$ cat src/rtl/mc_pkg.sv
// mc_pkg: shared encodings for the multi-cycle controller.
package mc_pkg;
    typedef enum logic [2:0] {
        FETCH  = 3'd0,
        DECODE = 3'd1,
        EXEC   = 3'd2,
        MEM    = 3'd3,
        WB     = 3'd4,
        MULW   = 3'd5,
        HALT   = 3'd6
    } state_e;
    localparam logic [5:0] OP_R    = 6'b000000;
    localparam logic [5:0] OP_ADDI = 6'b000001;
    localparam logic [5:0] OP_MULI = 6'b000010;
    localparam logic [5:0] OP_SUBI = 6'b000011;
    localparam logic [5:0] OP_LW   = 6'b000100;
    localparam logic [5:0] OP_SW   = 6'b000101;
    localparam logic [5:0] OP_BEQ  = 6'b000110;
    localparam logic [5:0] OP_J    = 6'b000111;
    localparam logic [5:0] OP_HALT = 6'b111111;
    localparam logic [2:0] C_FUNC = 3'd0;
    localparam logic [2:0] C_ADD  = 3'd1;
    localparam logic [2:0] C_MUL  = 3'd2;
    localparam logic [2:0] C_SUB  = 3'd3;
    localparam logic [1:0] PC_ALU = 2'd0;
    localparam logic [1:0] PC_BR  = 2'd1;
    localparam logic [1:0] PC_JMP = 2'd2;
    localparam logic [1:0] SRCB_B    = 2'd0;
    localparam logic [1:0] SRCB_4    = 2'd1;
    localparam logic [1:0] SRCB_IMM  = 2'd2;
    localparam logic [1:0] SRCB_IMM2 = 2'd3;
    localparam logic [5:0] MUL_FUNC_DEF = 6'b000011;
endpackage

$ cat src/rtl/mc_ctrl_fsm_if.sv
// mc_ctrl_fsm_if: instruction/status inputs and datapath control outputs.
interface mc_ctrl_fsm_if;
    logic [5:0] opcode;
    logic [5:0] i_func;
    logic       zero;
    logic       mem_ready;
    logic       mul_done;
    logic [2:0] c_sig;
    logic       pc_en;
    logic [1:0] pc_src;
    logic       ir_write;
    logic       iord;
    logic       mem_read;
    logic       mem_write;
    logic       reg_write;
    logic       reg_dst;
    logic       mem_to_reg;
    logic       alu_src_a;
    logic [1:0] alu_src_b;
    logic       mul_start;
    logic       halted;
    logic [2:0] state;
    modport master (
        output opcode, i_func, zero, mem_ready, mul_done,
        input  c_sig, pc_en, pc_src, ir_write, iord, mem_read, mem_write, reg_write,
               reg_dst, mem_to_reg, alu_src_a, alu_src_b, mul_start, halted, state
    );
    modport slave (
        input  opcode, i_func, zero, mem_ready, mul_done,
        output c_sig, pc_en, pc_src, ir_write, iord, mem_read, mem_write, reg_write,
               reg_dst, mem_to_reg, alu_src_a, alu_src_b, mul_start, halted, state
    );
endinterface

$ cat src/rtl/mc_ctrl_decode.sv
// mc_ctrl_decode: classifies the opcode/function pair into instruction groups.
module mc_ctrl_decode import mc_pkg::*; #(
    parameter logic [5:0] MUL_FUNC = MUL_FUNC_DEF
) (
    input  logic [5:0] opcode_i,
    input  logic [5:0] func_i,
    output logic       is_r_o,
    output logic       is_imm_o,
    output logic       is_mem_o,
    output logic       is_mul_o,
    output logic       is_branch_o,
    output logic       is_jump_o,
    output logic       is_halt_o,
    output logic       is_illegal_o
);
    assign is_r_o       = opcode_i == OP_R;
    assign is_imm_o     = opcode_i == OP_ADDI || opcode_i == OP_SUBI;
    assign is_mem_o     = opcode_i == OP_LW || opcode_i == OP_SW;
    assign is_mul_o     = opcode_i == OP_MULI || (is_r_o && func_i == MUL_FUNC);
    assign is_branch_o  = opcode_i == OP_BEQ;
    assign is_jump_o    = opcode_i == OP_J;
    assign is_halt_o    = opcode_i == OP_HALT;
    assign is_illegal_o = !(is_r_o || is_imm_o || is_mem_o || is_mul_o ||
                            is_branch_o || is_jump_o || is_halt_o);
endmodule

$ cat src/rtl/mc_ctrl_fsm.sv
// mc_ctrl_fsm: multi-cycle CPU control FSM with memory and multiplier wait states.
module mc_ctrl_fsm import mc_pkg::*; #(
    parameter logic [5:0] MUL_FUNC = MUL_FUNC_DEF
) (
    input  logic          clk,
    input  logic          rst_n,
    mc_ctrl_fsm_if.slave  bus
);
    state_e state_q, state_d;
    logic   started_q;
    logic   is_r, is_imm, is_mem, is_mul, is_branch, is_jump, is_halt, is_illegal;
    mc_ctrl_decode #(.MUL_FUNC(MUL_FUNC)) u_decode (
        .opcode_i     (bus.opcode),
        .func_i       (bus.i_func),
        .is_r_o       (is_r),
        .is_imm_o     (is_imm),
        .is_mem_o     (is_mem),
        .is_mul_o     (is_mul),
        .is_branch_o  (is_branch),
        .is_jump_o    (is_jump),
        .is_halt_o    (is_halt),
        .is_illegal_o (is_illegal)
    );
    // started_q marks every MULW cycle after the first, so mul_start is a single pulse
    always_ff @(posedge clk) begin
        if (!rst_n) begin
            state_q   <= FETCH;
            started_q <= 1'b0;
        end else begin
            state_q   <= state_d;
            started_q <= state_q == MULW;
        end
    end
    assign bus.state = state_q;
    always_comb begin
        state_d        = state_q;
        bus.c_sig      = C_ADD;
        bus.pc_en      = 1'b0;
        bus.pc_src     = PC_ALU;
        bus.ir_write   = 1'b0;
        bus.iord       = 1'b0;
        bus.mem_read   = 1'b0;
        bus.mem_write  = 1'b0;
        bus.reg_write  = 1'b0;
        bus.reg_dst    = 1'b0;
        bus.mem_to_reg = 1'b0;
        bus.alu_src_a  = 1'b0;
        bus.alu_src_b  = SRCB_B;
        bus.mul_start  = 1'b0;
        bus.halted     = 1'b0;
        case (state_q)
            FETCH: begin
                bus.mem_read  = 1'b1;
                bus.alu_src_b = SRCB_4;
                bus.ir_write  = bus.mem_ready;
                bus.pc_en     = bus.mem_ready;
                state_d       = bus.mem_ready ? DECODE : FETCH;
            end
            DECODE: begin
                bus.alu_src_b = SRCB_IMM2;
                bus.pc_en     = is_jump;
                bus.pc_src    = is_jump ? PC_JMP : PC_ALU;
                state_d       = (is_jump || is_illegal) ? FETCH :
                                is_halt ? HALT : is_mul ? MULW : EXEC;
            end
            EXEC: begin
                bus.alu_src_a = 1'b1;
                bus.alu_src_b = (is_imm || is_mem) ? SRCB_IMM : SRCB_B;
                bus.c_sig     = is_r ? C_FUNC :
                                (is_branch || bus.opcode == OP_SUBI) ? C_SUB : C_ADD;
                bus.pc_src    = is_branch ? PC_BR : PC_ALU;
                bus.pc_en     = is_branch && bus.zero;
                state_d       = (is_r || is_imm) ? WB : is_mem ? MEM : FETCH;
            end
            MULW: begin
                bus.alu_src_a = 1'b1;
                bus.alu_src_b = bus.opcode == OP_MULI ? SRCB_IMM : SRCB_B;
                bus.c_sig     = bus.opcode == OP_MULI ? C_MUL : C_FUNC;
                bus.mul_start = !started_q;
                state_d       = bus.mul_done ? WB : MULW;
            end
            MEM: begin
                bus.iord      = 1'b1;
                bus.mem_read  = bus.opcode == OP_LW;
                bus.mem_write = bus.opcode == OP_SW;
                state_d       = !bus.mem_ready ? MEM : bus.opcode == OP_LW ? WB : FETCH;
            end
            WB: begin
                bus.reg_write  = 1'b1;
                bus.reg_dst    = is_r;
                bus.mem_to_reg = bus.opcode == OP_LW;
                state_d        = FETCH;
            end
            HALT: bus.halted = 1'b1;
            default: state_d = FETCH;
        endcase
        // reset suppresses every side-effecting strobe in the cycle it is sampled
        if (!rst_n) begin
            bus.pc_en     = 1'b0;
            bus.ir_write  = 1'b0;
            bus.reg_write = 1'b0;
            bus.mem_write = 1'b0;
            bus.mul_start = 1'b0;
        end
    end
endmodule

$ cat src/flat_wrapper.sv
// flat-port wrapper written by rule: the top's interface ports become plain ports
module mc_ctrl_fsm_flat import mc_pkg::*;
#(
    parameter logic [5:0] MUL_FUNC = MUL_FUNC_DEF
)
  (clk, rst_n, bus_opcode, bus_i_func, bus_zero, bus_mem_ready, bus_mul_done, bus_c_sig, bus_pc_en, bus_pc_src, bus_ir_write, bus_iord, bus_mem_read, bus_mem_write, bus_reg_write, bus_reg_dst, bus_mem_to_reg, bus_alu_src_a, bus_alu_src_b, bus_mul_start, bus_halted, bus_state);
  mc_ctrl_fsm_if bus_i ();
  input  logic clk;
  input  logic rst_n;
  input wire logic [$bits(bus_i.opcode)-1:0] bus_opcode;
  input wire logic [$bits(bus_i.i_func)-1:0] bus_i_func;
  input wire logic [$bits(bus_i.zero)-1:0] bus_zero;
  input wire logic [$bits(bus_i.mem_ready)-1:0] bus_mem_ready;
  input wire logic [$bits(bus_i.mul_done)-1:0] bus_mul_done;
  output wire logic [$bits(bus_i.c_sig)-1:0] bus_c_sig;
  output wire logic [$bits(bus_i.pc_en)-1:0] bus_pc_en;
  output wire logic [$bits(bus_i.pc_src)-1:0] bus_pc_src;
  output wire logic [$bits(bus_i.ir_write)-1:0] bus_ir_write;
  output wire logic [$bits(bus_i.iord)-1:0] bus_iord;
  output wire logic [$bits(bus_i.mem_read)-1:0] bus_mem_read;
  output wire logic [$bits(bus_i.mem_write)-1:0] bus_mem_write;
  output wire logic [$bits(bus_i.reg_write)-1:0] bus_reg_write;
  output wire logic [$bits(bus_i.reg_dst)-1:0] bus_reg_dst;
  output wire logic [$bits(bus_i.mem_to_reg)-1:0] bus_mem_to_reg;
  output wire logic [$bits(bus_i.alu_src_a)-1:0] bus_alu_src_a;
  output wire logic [$bits(bus_i.alu_src_b)-1:0] bus_alu_src_b;
  output wire logic [$bits(bus_i.mul_start)-1:0] bus_mul_start;
  output wire logic [$bits(bus_i.halted)-1:0] bus_halted;
  output wire logic [$bits(bus_i.state)-1:0] bus_state;
  assign bus_i.opcode = bus_opcode;
  assign bus_i.i_func = bus_i_func;
  assign bus_i.zero = bus_zero;
  assign bus_i.mem_ready = bus_mem_ready;
  assign bus_i.mul_done = bus_mul_done;
  assign bus_c_sig = bus_i.c_sig;
  assign bus_pc_en = bus_i.pc_en;
  assign bus_pc_src = bus_i.pc_src;
  assign bus_ir_write = bus_i.ir_write;
  assign bus_iord = bus_i.iord;
  assign bus_mem_read = bus_i.mem_read;
  assign bus_mem_write = bus_i.mem_write;
  assign bus_reg_write = bus_i.reg_write;
  assign bus_reg_dst = bus_i.reg_dst;
  assign bus_mem_to_reg = bus_i.mem_to_reg;
  assign bus_alu_src_a = bus_i.alu_src_a;
  assign bus_alu_src_b = bus_i.alu_src_b;
  assign bus_mul_start = bus_i.mul_start;
  assign bus_halted = bus_i.halted;
  assign bus_state = bus_i.state;
  mc_ctrl_fsm #(.MUL_FUNC(MUL_FUNC)) u_core (.clk(clk), .rst_n(rst_n), .bus(bus_i));
endmodule
$ cat config.mk
export PLATFORM = asap7
export DESIGN_NAME = mc_ctrl_fsm_flat
export DESIGN_NICKNAME = d
export VERILOG_FILES = /design/src/rtl/mc_pkg.sv /design/src/rtl/mc_ctrl_fsm_if.sv /design/src/rtl/mc_ctrl_decode.sv /design/src/rtl/mc_ctrl_fsm.sv /design/src/flat_wrapper.sv
export SDC_FILE = /design/constraint.sdc
export NUM_CORES = 1
export LEC_CHECK = 0
export BUFFER_PORTS_ARGS = -buffer_cell BUFx2_ASAP7_75t_R
export CORE_MARGIN = 3
export CORE_UTILIZATION = 43
export CORNER = TC
export CTS_BUF_LIST = BUFx8_ASAP7_75t_R
export CTS_CLUSTER_SIZE = 20
export DETAILED_ROUTE_END_ITERATION = 10
export GPL_ROUTABILITY_DRIVEN = 0
export PLACE_DENSITY = 0.89
export SYNTH_ARGS = -nofsm -noshare
export SYNTH_HDL_FRONTEND = slang
export SYNTH_HIERARCHICAL = 1
export SYNTH_MINIMUM_KEEP_SIZE = 0
export SYNTH_SLANG_ARGS = --single-unit
$ cat constraint.sdc
# times in ps, capacitances in fF
create_clock -name clk -period 220 [get_ports clk]
set_input_delay 44 -clock clk [delete_from_list [all_inputs] [get_ports clk]]
set_output_delay 44 -clock clk [all_outputs]
set_load 0.5 [all_outputs]
$ cat asap7_excerpts/config.mk
# Excerpt of asap7/config.mk
# A value set with ?= is a default, which the design's own settings replace.
export DONT_USE_CELLS          = *x1p*_ASAP7* *xp*_ASAP7*
export DONT_USE_CELLS          += SDF* ICG*
export PLACE_DENSITY ?= 0.60
export MIN_ROUTING_LAYER       ?= M2
export MIN_CLK_ROUTING_LAYER   ?= M4
export MAX_ROUTING_LAYER       ?= M7
$ cat asap7_excerpts/tech.lef
# Excerpt of asap7/lef/asap7_tech_1x_201209.lef
LAYER M2
  TYPE ROUTING ;
  DIRECTION HORIZONTAL ;
  WIDTH 0.018 ;
  PITCH 0.045 0.036 ;
END M2
LAYER M3
  TYPE ROUTING ;
  DIRECTION VERTICAL ;
  PITCH 0.036 ;
  WIDTH 0.018 ;
END M3
LAYER M4
  TYPE ROUTING ;
  DIRECTION HORIZONTAL ;
  PITCH 0.048 ;
  WIDTH 0.024 ;
END M4
LAYER M5
  TYPE ROUTING ;
  DIRECTION VERTICAL ;
  PITCH 0.048 ;
  WIDTH 0.024 ;
END M5
LAYER M6
  TYPE ROUTING ;
  DIRECTION HORIZONTAL ;
  PITCH 0.064 ;
  WIDTH 0.032 ;
END M6
LAYER M7
  TYPE ROUTING ;
  DIRECTION VERTICAL ;
  PITCH 0.064 ;
  WIDTH 0.032 ;
  TYPE ROUTING ;
  DIRECTION VERTICAL ;
END M7
# Excerpt of asap7/lef/asap7sc7p5t_28_R_1x_220121a.lef
SITE asap7sc7p5t
  CLASS CORE ;
  SIZE 0.054 BY 0.270 ;
END asap7sc7p5t
$ cat asap7_excerpts/setRC.tcl
# Excerpt of asap7/setRC.tcl
# kohm/um and fF/um, for estimates until the routed wires are extracted.
set_layer_rc -layer M2 -resistance 4.62311E-02 -capacitance 1.84542E-01
set_layer_rc -layer M3 -resistance 3.63251E-02 -capacitance 1.53955E-01
set_layer_rc -layer M4 -resistance 2.03083E-02 -capacitance 1.89434E-01
set_layer_rc -layer M5 -resistance 1.93005E-02 -capacitance 1.71593E-01
set_layer_rc -layer M6 -resistance 1.18619E-02 -capacitance 1.76146E-01
set_layer_rc -layer M7 -resistance 1.25311E-02 -capacitance 1.47030E-01
set_wire_rc -signal -resistance 3.23151E-02 -capacitance 1.73323E-01
set_wire_rc -clock -resistance 5.13971E-02 -capacitance 1.44549E-01
$ cat asap7_excerpts/cells.lib
/* Excerpt of the cell library that the flow read, with its values unchanged. It holds, for a
   selection of cell families, the type with the most total area after synthesis of the first run.
   It also covers part of the worst setup path after synthesis of the first run. Some of that path's
   arcs have their delay table, in full. All files have the units and conditions of the first. Other
   cells, attributes and tables are omitted. */
/* asap7/lib/NLDM/asap7sc7p5t_AO_RVT_TT_nldm_211120.lib.gz */
library (asap7sc7p5t_AO_RVT_TT_nldm_211120) {
  delay_model : table_lookup;
  capacitive_load_unit (1,ff);
  leakage_power_unit : "1pW";
  time_unit : "1ps";
  voltage_unit : "1V";
  input_threshold_pct_fall : 50;
  input_threshold_pct_rise : 50;
  nom_temperature : 25;
  nom_voltage : 0.7;
  output_threshold_pct_fall : 50;
  output_threshold_pct_rise : 50;
  slew_lower_threshold_pct_fall : 10;
  slew_lower_threshold_pct_rise : 10;
  slew_upper_threshold_pct_fall : 90;
  slew_upper_threshold_pct_rise : 90;
  operating_conditions (PVT_0P7V_25C) {
    process : 1;
    temperature : 25;
    voltage : 0.7;
  }
  cell (AO21x1_ASAP7_75t_R) {
    area : 0.08748;
    leakage_power () {
      value : 121.333;
    }
    pin (Y) {
      direction : output;
      function : "(A1 * A2) + (B)";
    }
    pin (A1) {
      direction : input;
      capacitance : 0.556025;
      rise_capacitance : 0.556025;
      fall_capacitance : 0.547479;
    }
    pin (A2) {
      direction : input;
      capacitance : 0.57002;
      rise_capacitance : 0.57002;
      fall_capacitance : 0.56961;
    }
    pin (B) {
      direction : input;
      capacitance : 0.570737;
      rise_capacitance : 0.56451;
      fall_capacitance : 0.570737;
    }
  }
}
/* asap7/lib/NLDM/asap7sc7p5t_INVBUF_RVT_TT_nldm_220122.lib.gz */
library (asap7sc7p5t_INVBUF_RVT_TT_nldm_211120) {
  lu_table_template (delay_template_7x7_x1) {
    variable_1 : input_net_transition;
    variable_2 : total_output_net_capacitance;
  }
  cell (INVx1_ASAP7_75t_R) {
    area : 0.04374;
    leakage_power () {
      value : 51.1588;
    }
    pin (Y) {
      direction : output;
      function : "!A";
      timing () {
        related_pin : "A";
        timing_sense : negative_unate;
        timing_type : combinational;
        cell_rise (delay_template_7x7_x1) {
          index_1 ("5, 10, 20, 40, 80, 160, 320");
          index_2 ("0.72, 1.44, 2.88, 5.76, 11.52, 23.04, 46.08");
          values ( \
            "6.90715, 9.84125, 15.5755, 26.9756, 49.6911, 95.0852, 185.841", \
            "8.69936, 11.6159, 17.3129, 28.738, 51.4415, 96.774, 187.526", \
            "11.5932, 15.2686, 21.1646, 32.4575, 55.0418, 100.506, 191.151", \
            "15.6899, 20.6986, 28.2361, 39.9619, 62.513, 107.798, 198.791", \
            "21.0838, 28.1233, 38.7407, 54.3196, 77.9532, 123.03, 213.516", \
            "28.5652, 38.3047, 53.061, 74.7708, 106.1, 154.007, 243.749", \
            "38.8422, 52.0426, 72.259, 102.852, 146.785, 210.057, 305.864" \
          );
        }
      }
    }
    pin (A) {
      direction : input;
      capacitance : 0.619928;
      rise_capacitance : 0.619928;
      fall_capacitance : 0.619647;
    }
  }
}
/* asap7/lib/NLDM/asap7sc7p5t_SEQ_RVT_TT_nldm_220123.lib */
library (asap7sc7p5t_SEQ_RVT_TT_nldm_220123) {
  cell (DFFHQNx1_ASAP7_75t_R) {
    area : 0.2916;
    leakage_power () {
      value : 229.737;
    }
    pin (QN) {
      direction : output;
      function : "IQN";
    }
    pin (CLK) {
      direction : input;
      capacitance : 0.474736;
      rise_capacitance : 0.474467;
      fall_capacitance : 0.474736;
    }
    pin (D) {
      direction : input;
      capacitance : 0.558822;
      rise_capacitance : 0.558822;
      fall_capacitance : 0.555706;
    }
    ff (IQN,IQNN) {
      clocked_on : "CLK";
      next_state : "!D";
    }
  }
}
/* asap7/lib/NLDM/asap7sc7p5t_SIMPLE_RVT_TT_nldm_211120.lib.gz */
library (asap7sc7p5t_SIMPLE_RVT_TT_nldm_211120) {
  lu_table_template (delay_template_7x7_x1) {
    variable_1 : input_net_transition;
    variable_2 : total_output_net_capacitance;
  }
  cell (AND3x1_ASAP7_75t_R) {
    area : 0.08748;
    leakage_power () {
      value : 100.76;
    }
    pin (Y) {
      direction : output;
      function : "(A * B * C)";
    }
    pin (A) {
      direction : input;
      capacitance : 0.589755;
      rise_capacitance : 0.589102;
      fall_capacitance : 0.589755;
    }
    pin (B) {
      direction : input;
      capacitance : 0.553015;
      rise_capacitance : 0.553015;
      fall_capacitance : 0.541101;
    }
    pin (C) {
      direction : input;
      capacitance : 0.55229;
      rise_capacitance : 0.55229;
      fall_capacitance : 0.539277;
    }
  }
  cell (AND4x1_ASAP7_75t_R) {
    area : 0.10206;
    pin (Y) {
      direction : output;
      function : "(A * B * C * D)";
      timing () {
        related_pin : "D";
        timing_sense : positive_unate;
        timing_type : combinational;
        cell_rise (delay_template_7x7_x1) {
          index_1 ("5, 10, 20, 40, 80, 160, 320");
          index_2 ("0.72, 1.44, 2.88, 5.76, 11.52, 23.04, 46.08");
          values ( \
            "29.5886, 33.749, 40.7354, 53.0173, 76.1411, 121.677, 212.504", \
            "30.4969, 34.6569, 41.6379, 53.9234, 77.0467, 122.586, 213.414", \
            "32.0554, 36.2086, 43.1849, 55.4628, 78.6047, 124.145, 214.974", \
            "34.6562, 38.8643, 45.865, 58.1706, 81.3226, 126.866, 217.701", \
            "38.5655, 42.8539, 50.0161, 62.5208, 85.8363, 131.424, 222.226", \
            "44.3207, 48.7929, 56.1568, 68.806, 92.2608, 138.17, 229.015", \
            "52.2976, 57.1565, 64.9363, 77.9742, 101.703, 147.589, 238.849" \
          );
        }
      }
    }
    pin (A) {
      direction : input;
      capacitance : 0.59462;
      rise_capacitance : 0.593463;
      fall_capacitance : 0.59462;
    }
    pin (B) {
      direction : input;
      capacitance : 0.552521;
      rise_capacitance : 0.552521;
      fall_capacitance : 0.541169;
    }
    pin (C) {
      direction : input;
      capacitance : 0.549304;
      rise_capacitance : 0.549304;
      fall_capacitance : 0.53609;
    }
    pin (D) {
      direction : input;
      capacitance : 0.567779;
      rise_capacitance : 0.567779;
      fall_capacitance : 0.554802;
    }
  }
}
* The excerpt's cells in the synthesized netlist of the first run
** Instances and area
- AND3x1 :: number 14, area of all instances 1.225 um^2
- DFFHQNx1 :: number 4, area of all instances 1.166 um^2
- AO21x1 :: number 8, area of all instances 0.700 um^2
- AND4x1 :: number 6, area of all instances 0.612 um^2
- INVx1 :: number 14, area of all instances 0.612 um^2
- types not in the excerpt (23) :: number 46, area of all instances 4.957 um^2
- all cells :: number 92, area of all instances 9.273 um^2

* Worst setup path after synthesis of the first run, arc by arc
No wires, ideal clock.
** Start of the path
- Kind :: input -> register
- Arrival at the input port :: 44.0 ps
** Arcs
- AND4x1 :: arc D to Y, edge in and out rise to rise, slew at the input 0.0 ps, load capacitance 0.98 fF, cell delay 30.2 ps, arrival at the output 74.2 ps
- AND3x4 :: arc C to Y, edge in and out rise to rise, slew at the input 17.0 ps, load capacitance 3.17 fF, cell delay 31.0 ps, arrival at the output 105.2 ps
- NOR2x2 :: arc B to Y, edge in and out rise to fall, slew at the input 15.1 ps, load capacitance 0.62 fF, cell delay 8.9 ps, arrival at the output 114.2 ps
- INVx1 :: arc A to Y, edge in and out fall to rise, slew at the input 15.3 ps, load capacitance 0.55 fF, cell delay 9.4 ps, arrival at the output 123.6 ps
- AND4x1 :: arc C to Y, edge in and out rise to rise, slew at the input 10.0 ps, load capacitance 1.52 fF, cell delay 34.7 ps, arrival at the output 158.3 ps
- AO32x1 :: arc A3 to Y, edge in and out rise to rise, slew at the input 21.6 ps, load capacitance 0.52 fF, cell delay 25.0 ps, arrival at the output 183.2 ps
- OA211x2 :: arc A2 to Y, edge in and out rise to rise, slew at the input 12.2 ps, load capacitance 0.56 fF, cell delay 25.1 ps, arrival at the output 208.3 ps
** End of the path
- Arrival :: 208.3 ps
- Data required time :: 199.9 ps
- Path slack :: -8.4 ps

==> impl_metrics.yaml, run 1 <==
layout:
  mostFrequentLayoutCell: "BUFx3"
  final_cell_mix: "32 x BUFx3, 25 x BUFx2, 14 x INVx1, 12 x AND3x1, 8 x AO21x1"
  n_fill_cell: 81
  ff_latch_area_um2: 1.18
  insertedDiodeCount: 0
  multi_input_area_um2: 6.78
  drive_gt1_share_pct: 62.2
  instances_no_fill: 188
  fin_util_pct: 82.6
  fin_nets: 174
  area_growth_pct: 76.6
drt:
  drt_iter0_markers: 17
  wl_per_cell_um: 2.03
  vias: 1116
  via_per_inst: 5.94
  drt-total-wl_um: 382
  ant_nets: 0
  drt-pass1-iter-count: 2
  drc: 0
grt:
  first_global_vias: 1062
  gr-total-overflow: 0
  grt_pass1_wl_um: 533
  grtUsageTotal_pct: 3.84
  grt_max_degree: 11
sta:
  skew_ps: 0.989
  max_slew.worst_pin.slew_ps: 52.8
  hold_viol: 0
  finalSetupViolCount: 20
  grt_setup_unrepaired: "yes"
  slew_viol_final: 0
  fin_crit_ps: 277
  relSlewSlack_pct: 83.5
  setup_ws_ps: -57.1
  fmax_mhz: 3610
  timing.final.crit_share_pct: 126
  hold-worst-slack_ps: 37.2
critical_path:
  worstPathRequired_ps: 176
  cpPeakStageDelay_ps: 75
  critPathLaunch: "u_core/bus.state[0]"
  reg2reg_depth: 6
  worstReg2RegEnd: "u_core/bus.state[0]"
  critPathMaxFanout: 6
  crit_arrival_ps: 233
  crit_chain: "INVx8 > BUFx12f > AND2x4 > AO21x1 > AO21x1 > BUFx3"
  end_kind: "output port"
  slowest_stage: "DFFHQNx2"
  r2r_setup_slack_ps: -15
  r2r-start: "u_core/bus.state[0]"
  crit_path_frequent_cell: "AO21x1"
  start_kind: "flop"
  critical_path_class: "reg -> out"
hold_path:
  worstHoldStart: "rst_n"
  whs_endpoint: "u_core/bus.state[1]"
  holdPathStages: 2
  worstHoldPathType: "in -> reg"
clocking:
  cts.sinks: 4
  cts_tree: "done"
  numCtsBuffers: 3
  cts_root_buf: "BUFx8"
  clk_latency_ps: 41
  clk_pin_slew_ps: 10
  cts-htree-levels: 1
  cts_buffer_depth: 2
synth:
  synth_fa_ha_area_share_pct: 0
  synth_compound_area_share_pct: 18.6
  yosys.area_share.simple_pct: 51.9
  synthFlopType: "DFFHQNx1"
  syn_area_um2: 9.27
  synth_xor_area_share_pct: 0
  synth_warnings: 34
  ys_seq_elements: 4
  yosysSeqAreaShare_pct: 12.6
  synth_comb_area_leader: "simple AND/OR/NAND/NOR gates"
  synthArstFlopShare_pct: 0
  avgSynthCellArea_um2: 0.101
  synth_nets: 109
  syn_inst: 92
  synth_cell_types: 28
pwr:
  p_per_area_mw_per_mm2: 7030
  vdd_ir_drop_max_uv: 3530
  p_leak_nw: 21.0
  power_uw: 115
run_status:
  violations: "negative setup slack"
  status: "finished with violations"
floorplan:
  die_h_um: 10.6
  placeableCoreArea_um2: 19.8
  fp-row-count: 16
  initial_core_util_pct: 46.8
  ios: 38
  die_x_um: 10.6
  die-area_um2: 113
run:
  max-cap-violations: 0
place:
  dp_cells: 175
  dp_hpwl_um: 290
  io_buffers: 36
[worst max-delay path by stage]
stage / to / slack (ps) / cells past startpoint
2_1_floorplan: u_core/bus.state[2] / 0.9 / 7
3_3_place_gp: bus_c_sig[1] / -32 / 7
3_5_place_dp: bus_c_sig[1] / -35 / 7
4_1_cts: bus_pc_en / -53 / 5
5_1_grt: bus_pc_en / -60 / 6
6_report: bus_alu_src_b[1] / -57 / 6
[timing repair]
item | in CTS | in global routing
resized for setup | 19 | 3
pin swaps | 5 | 3
hold buffers | 0 | 0
endpoints found under the setup margin | 19 | 20
setup buffers | 7 | 2
[worst max-delay path, delay by kind of cell (launching register included)]
| family | cells | cell delay, ps |
|---|---|---|
| AO/OA/AOI/OAI | 2 | 44 |
| buffers and inverters | 3 | 52 |
| flip-flops | 1 | 75 |
| AND/OR/NAND/NOR | 1 | 18 |
[cells in the mapped netlist (2+ instances only)]
cell type  instances  area [um2]
AND4x2             3       0.350
INVx1             14       0.612
AO21x1             8       0.700
DFFHQNx1           4        1.17
OA21x2             3       0.306
BUFx6f             3       0.437
BUFx2              2       0.146
AND4x1             6       0.612
AND2x2             9       0.787
OR3x1              2       0.175
AND3x1            14        1.22
NAND2x1            3       0.262
NOR3x1             2       0.321
NOR2x1             2       0.175
OR2x2              2       0.175
OR5x1              2       0.233
AO32x1             2       0.233
[where the power goes]
| part | internal (mW) | total [mW] | switching, mW |
|---|---|---|---|
| sequential | 0.0223 | 0.0234 | 0.00104 |
| clock | 0.0466 | 0.0589 | 0.0122 |
| combinational | 0.0192 | 0.0329 | 0.0137 |
| total | 0.0882 | 0.115 | 0.0270 |
[sequential cells by signal, indices dropped and copies added, names as in the netlist]
signal / flops
u_core/bus.state: 3
u_core/started_q: 1
[through the flow]
| step | setup slack (ps) | cell area [um2] | TNS, ps |
|---|---|---|---|
| 2_1_floorplan | 0.923 | 9.29 | 0 |
| 3_3_place_gp | -31.5 | 14.2 | -264 |
| 3_5_place_dp | -35.2 | 14.2 | -298 |
| 4_1_cts | -53.4 | 16.1 | -648 |
| 5_1_grt | -60.2 | 16.4 | -789 |
| 6_report | -57.1 | 16.4 | -732 |
[logic make-up after synthesis]
family / Yosys count
buf+inv: 22
flops: 4
compound gates: 17
simple gates: 48
other cells: 1
[per-layer routing]
layer  GRT usage, %  wire length, um  up-vias
M7                0                0        -
M6                0                0        0
M5             1.87               16        0
M4             3.39               70       15
M3             7.41              182       84
M2             6.25              112      571
M1                -                -      446
[cell type report]
type,instances,share of cell area [%]
Inverter,17,5.88
Timing Repair Buffer,65,36.1
Tie cell,1,0.267
Clock inverter,1,0.267
Clock buffer,3,3.21
Tap cell,32,5.70
Sequential cell,4,7.21
Multi-Input combinational cell,65,41.4
No activity file was read; power rests on OpenSTA's default activity.
==> inputs of run 2 (changes only) <==
- BUFFER_PORTS_ARGS: -buffer_cell BUFx2_ASAP7_75t_R -> -buffer_cell BUFx3_ASAP7_75t_R
==> impl_metrics.yaml, run 2 (synthesis gave the netlist of run 1 again) <==
drt:
  via_per_inst: 5.98
  routedLengthm2_um: 111
  drt-total-wl_um: 370
  drt_iter0_markers: 17
  wl_per_cell_um: 1.96
  wl_m4_um: 64
  drc: 0
  vias: 1131
  m3_length_um: 164
  ant_nets: 0
  drt-pass1-iter-count: 2
clocking:
  clk_pin_slew_ps: 9
  clk_latency_ps: 41
  cts_root_buf: "BUFx8"
  cts_tree: "done"
  cts-htree-levels: 1
  cts-hold-fix-buffers: 0
  numCtsBuffers: 3
  cts_buffer_depth: 2
  cts.sinks: 4
hold_path:
  worstHoldStart: "rst_n"
  whs_endpoint: "u_core/bus.state[1]"
  holdPathStages: 2
  worstHoldPathType: "in -> reg"
critical_path:
  r2r-start: "u_core/bus.state[0]"
  r2r_setup_slack_ps: -17
  path_buf_inv: 1
  worstPathRequired_ps: 176
  reg2reg_depth: 6
  critical_path_class: "reg -> out"
  critPathLaunch: "u_core/bus.state[0]"
  end_kind: "output port"
  slowest_stage: "DFFHQNx2"
  cpPeakStageDelay_ps: 80
  critPathMaxFanout: 6
  critPathTopFamily: "flip-flops"
  worstReg2RegEnd: "u_core/bus.state[0]"
  crit_chain: "AND2x4 > AO21x1 > AND2x2 > OA21x2 > BUFx3"
  crit_arrival_ps: 233
  start_kind: "flop"
sta:
  grt_setup_unrepaired: "yes"
  slew_viol_final: 0
  setup_ws_ps: -57.0
  fmax_mhz: 3610
  hold-worst-slack_ps: 30.3
  timing.final.crit_share_pct: 126
  skew_ps: 0.842
  fin_crit_ps: 277
  finalSetupViolCount: 21
  max_slew.worst_pin.slew_ps: 55.9
  hold_viol: 0
  relSlewSlack_pct: 82.5
layout:
  fin_util_pct: 85.7
  insertedDiodeCount: 0
  area_growth_pct: 83.2
  n_fill_cell: 96
  final_cell_mix: "54 x BUFx3, 14 x INVx1, 13 x AND3x1, 11 x BUFx6f"
  largest_reg_flops: 3
  drive_gt1_share_pct: 61.8
  fin_nets: 175
  instances_no_fill: 189
  multi_input_area_um2: 6.71
  ff_latch_area_um2: 1.18
  mostFrequentLayoutCell: "BUFx3"
floorplan:
  placeableCoreArea_um2: 19.8
  die_x_um: 10.6
  initial_core_util_pct: 46.8
  die-area_um2: 113
  fp-row-count: 16
  die_h_um: 10.6
  ios: 38
grt:
  first_global_vias: 1088
  gr-total-overflow: 0
  grt_pass1_wl_um: 551
  grt_max_degree: 12
  grtUsageTotal_pct: 3.94
run:
  max-cap-violations: 0
pwr:
  p_per_area_mw_per_mm2: 6990
  vdd_ir_drop_max_uv: 3420
  p_leak_nw: 22.6
place:
  io_buffers: 36
  dp_hpwl_um: 314
  dp_cells: 180
  place_ws_ps: -31.4
run_status:
  violations: "negative setup slack"
  status: "finished with violations"
[run 2: cell types whose count changed in the layout (fill, tap and decap cells not counted)]
| cell | before | now |
|---|---|---|
| AND3x1 | 12 | 13 |
| BUFx2 | 25 | 0 |
| AND2x4 | 3 | 2 |
| AND3x2 | 1 | 0 |
| BUFx6f | 7 | 11 |
| BUFx3 | 32 | 54 |
| AND2x2 | 7 | 8 |
[run 2: worst max-delay path by stage]
| stage | cells after the start | end |
|---|---|---|
| global route | 6 | bus_pc_en |
| CTS | 5 | bus_pc_en |
| floorplan | 7 | u_core/bus.state[2] |
| finish | 5 | bus_pc_en |
| global placement | 7 | bus_c_sig[1] |
| detailed placement | 7 | bus_c_sig[1] |
[run 2: area by class of cell]
cell class	count	area share (%)
Clock buffer	3	3.09
Clock inverter	1	0.258
Inverter	17	5.67
Multi-Input combinational cell	65	39.5
Sequential cell	4	6.95
Tap cell	32	5.49
Tie cell	1	0.258
Timing Repair Buffer	66	38.8
[run 2: power by group]
part           internal, mW  total (mW)  switching (mW)
Sequential           0.0223      0.0235         0.00112
Clock                0.0466      0.0588          0.0122
Combinational        0.0228      0.0365          0.0137
[run 2: metal layers]
| metal | share of wire, % | global-route usage, % |
|---|---|---|
| M7 | 0 | 0 |
| M6 | 0 | 0 |
| M5 | 7.8 | 2.41 |
| M4 | 17 | 3.14 |
| M3 | 44 | 7.68 |
| M2 | 30 | 6.22 |
[run 2: per-stage QoR]
stage,setup TNS [ps],cell area [um2],power (mW)
6_report,-707,17.0,0.119
3_5_place_dp,-238,15.3,0.0568
5_1_grt,-788,17.0,0.122
2_1_floorplan,0,9.29,0.0364
3_3_place_gp,-207,15.3,0.0561
4_1_cts,-628,16.5,0.117
[run 2: what timing repair did]
item,in CTS,in global routing
pin swaps,6,7
setup buffers,2,4
endpoints found under the setup margin,17,19
gates cloned,0,0
resized for setup,8,4
==> inputs of run 3 (changes only) <==
- SKIP_LAST_GASP: not set -> 1
==> impl_metrics.yaml, run 3 (synthesis gave the netlist of run 1 again) <==
run_status:
  status: "finished with violations"
  violations: "negative setup slack"
hold_path:
  whs_endpoint: "u_core/bus.state[1]"
  worstHoldPathType: "in -> reg"
  worstHoldStart: "rst_n"
  holdPathStages: 2
layout:
  insertedDiodeCount: 0
  final_cell_mix: "54 x BUFx3, 14 x INVx1, 13 x AND3x1, 11 x BUFx6f"
  multi_input_area_um2: 6.71
  mostFrequentLayoutCell: "BUFx3"
  n_fill_cell: 96
  area_growth_pct: 83.2
  stdcell_area_um2: 17.0
  fin_nets: 175
  largest_reg_flops: 3
  fin_util_pct: 85.7
  ff_latch_area_um2: 1.18
  drive_gt1_share_pct: 61.8
pwr:
  power_uw: 119
  vdd_ir_drop_max_uv: 3420
  p_per_area_mw_per_mm2: 6990
  p_leak_nw: 22.6
sta:
  grt_setup_unrepaired: "yes"
  timing.final.crit_share_pct: 126
  skew_ps: 0.834
  max_slew.worst_pin.slew_ps: 56.7
  relSlewSlack_pct: 82.3
  fin_crit_ps: 278
  hold-worst-slack_ps: 30.2
  setup_ws_ps: -57.7
  finalSetupViolCount: 21
  fmax_mhz: 3600
  slew_viol_final: 0
  hold_viol: 0
critical_path:
  slowest_stage: "DFFHQNx2"
  start_kind: "flop"
  cpPeakStageDelay_ps: 80
  critical_path_class: "reg -> out"
  end_kind: "output port"
  crit_arrival_ps: 234
  r2r-start: "u_core/bus.state[0]"
  reg2reg_depth: 6
  crit_chain: "AND2x4 > AO21x1 > AND2x2 > OA21x2 > BUFx3"
  critPathMaxFanout: 6
  r2r_setup_slack_ps: -17
  worstReg2RegEnd: "u_core/bus.state[0]"
  worstPathRequired_ps: 176
  path_buf_inv: 1
  critPathTopFamily: "flip-flops"
place:
  io_buffers: 36
  dp_hpwl_um: 314
  placed_area_um2: 15.3
  place_ws_ps: -31.4
clocking:
  cts.sinks: 4
  cts-hold-fix-buffers: 0
  clk_pin_slew_ps: 9
  clk_latency_ps: 41
  cts-htree-levels: 1
  cts_tree: "done"
  numCtsBuffers: 3
  cts_root_buf: "BUFx8"
  cts_buffer_depth: 2
floorplan:
  die-area_um2: 113
  ios: 38
  initial_core_util_pct: 46.8
  die_x_um: 10.6
  placeableCoreArea_um2: 19.8
  die_h_um: 10.6
  fp-row-count: 16
drt:
  drt-pass1-iter-count: 2
  drc: 0
  ant_nets: 0
  drt_iter0_markers: 16
  wl_per_cell_um: 1.96
  vias: 1125
  drt-total-wl_um: 370
  via_per_inst: 5.95
grt:
  grt_max_degree: 12
  grt_pass1_wl_um: 551
  gr-total-overflow: 0
  grtUsageTotal_pct: 3.94
  first_global_vias: 1088
run:
  max-cap-violations: 0
[run 3: cell counts in the layout (fill, tap and decap cells not counted)]
Identical to the previous run, type by type.
[run 3: worst max path at each step]
stage,start,endpoint,slack [ps],depth (start not counted)
after floorplan,bus_opcode[5],u_core/bus.state[2],0.9,7
after global routing,u_core/bus.state[0],bus_pc_en,-62,6
after detailed placement,bus_opcode[5],bus_c_sig[1],-31,7
after global placement,bus_opcode[5],bus_c_sig[1],-27,7
after CTS,u_core/bus.state[0],bus_pc_en,-57,5
final,u_core/bus.state[0],bus_pc_en,-58,5
[run 3: metrics by stage]
step	TNS, ps	cells
floorplan	0	92
global placement	-207	180
detailed placement	-238	180
CTS	-628	186
global route	-790	189
finish	-717	189
[run 3: repair_timing]
action                                  in CTS  in global routing
resized for setup                            7                  5
endpoints found under the setup margin      17                 19
setup buffers                                2                  4
hold endpoints to repair                     0                  0
pin swaps                                    6                  5
[run 3: area by class of cell]
cell class	instances	share of cell area, %
Timing Repair Buffer	66	38.8
Tap cell	32	5.49
Sequential cell	4	6.95
Inverter	17	5.67
Multi-Input combinational cell	65	39.5
Clock buffer	3	3.09
Clock inverter	1	0.258
Tie cell	1	0.258
[run 3: metal layers]
metal / up-vias / GRT usage, % / routed length, um
M3: 90 / 7.68 / 165
M1: 448 / - / -
M4: 15 / 3.14 / 66
M2: 572 / 6.22 / 108
M6: 0 / 0 / 0
M7: - / 0 / 0
M5: 0 / 2.41 / 29
[run 3: worst reg2reg max path: cells and delay by family (launching register included)]
kind | cells | stage delay, ps
flops | 1 | 80
compound gates | 2 | 59
buf+inv | 3 | 57
simple gates | 1 | 29
[run 3: power breakdown]
part | switching [mW] | internal [mW] | leakage (nW)
logic | 0.0136 | 0.0228 | 20.9
registers | 0.00114 | 0.0223 | 0.935
clock network | 0.0122 | 0.0466 | 0.742
total | 0.0270 | 0.0918 | 22.6
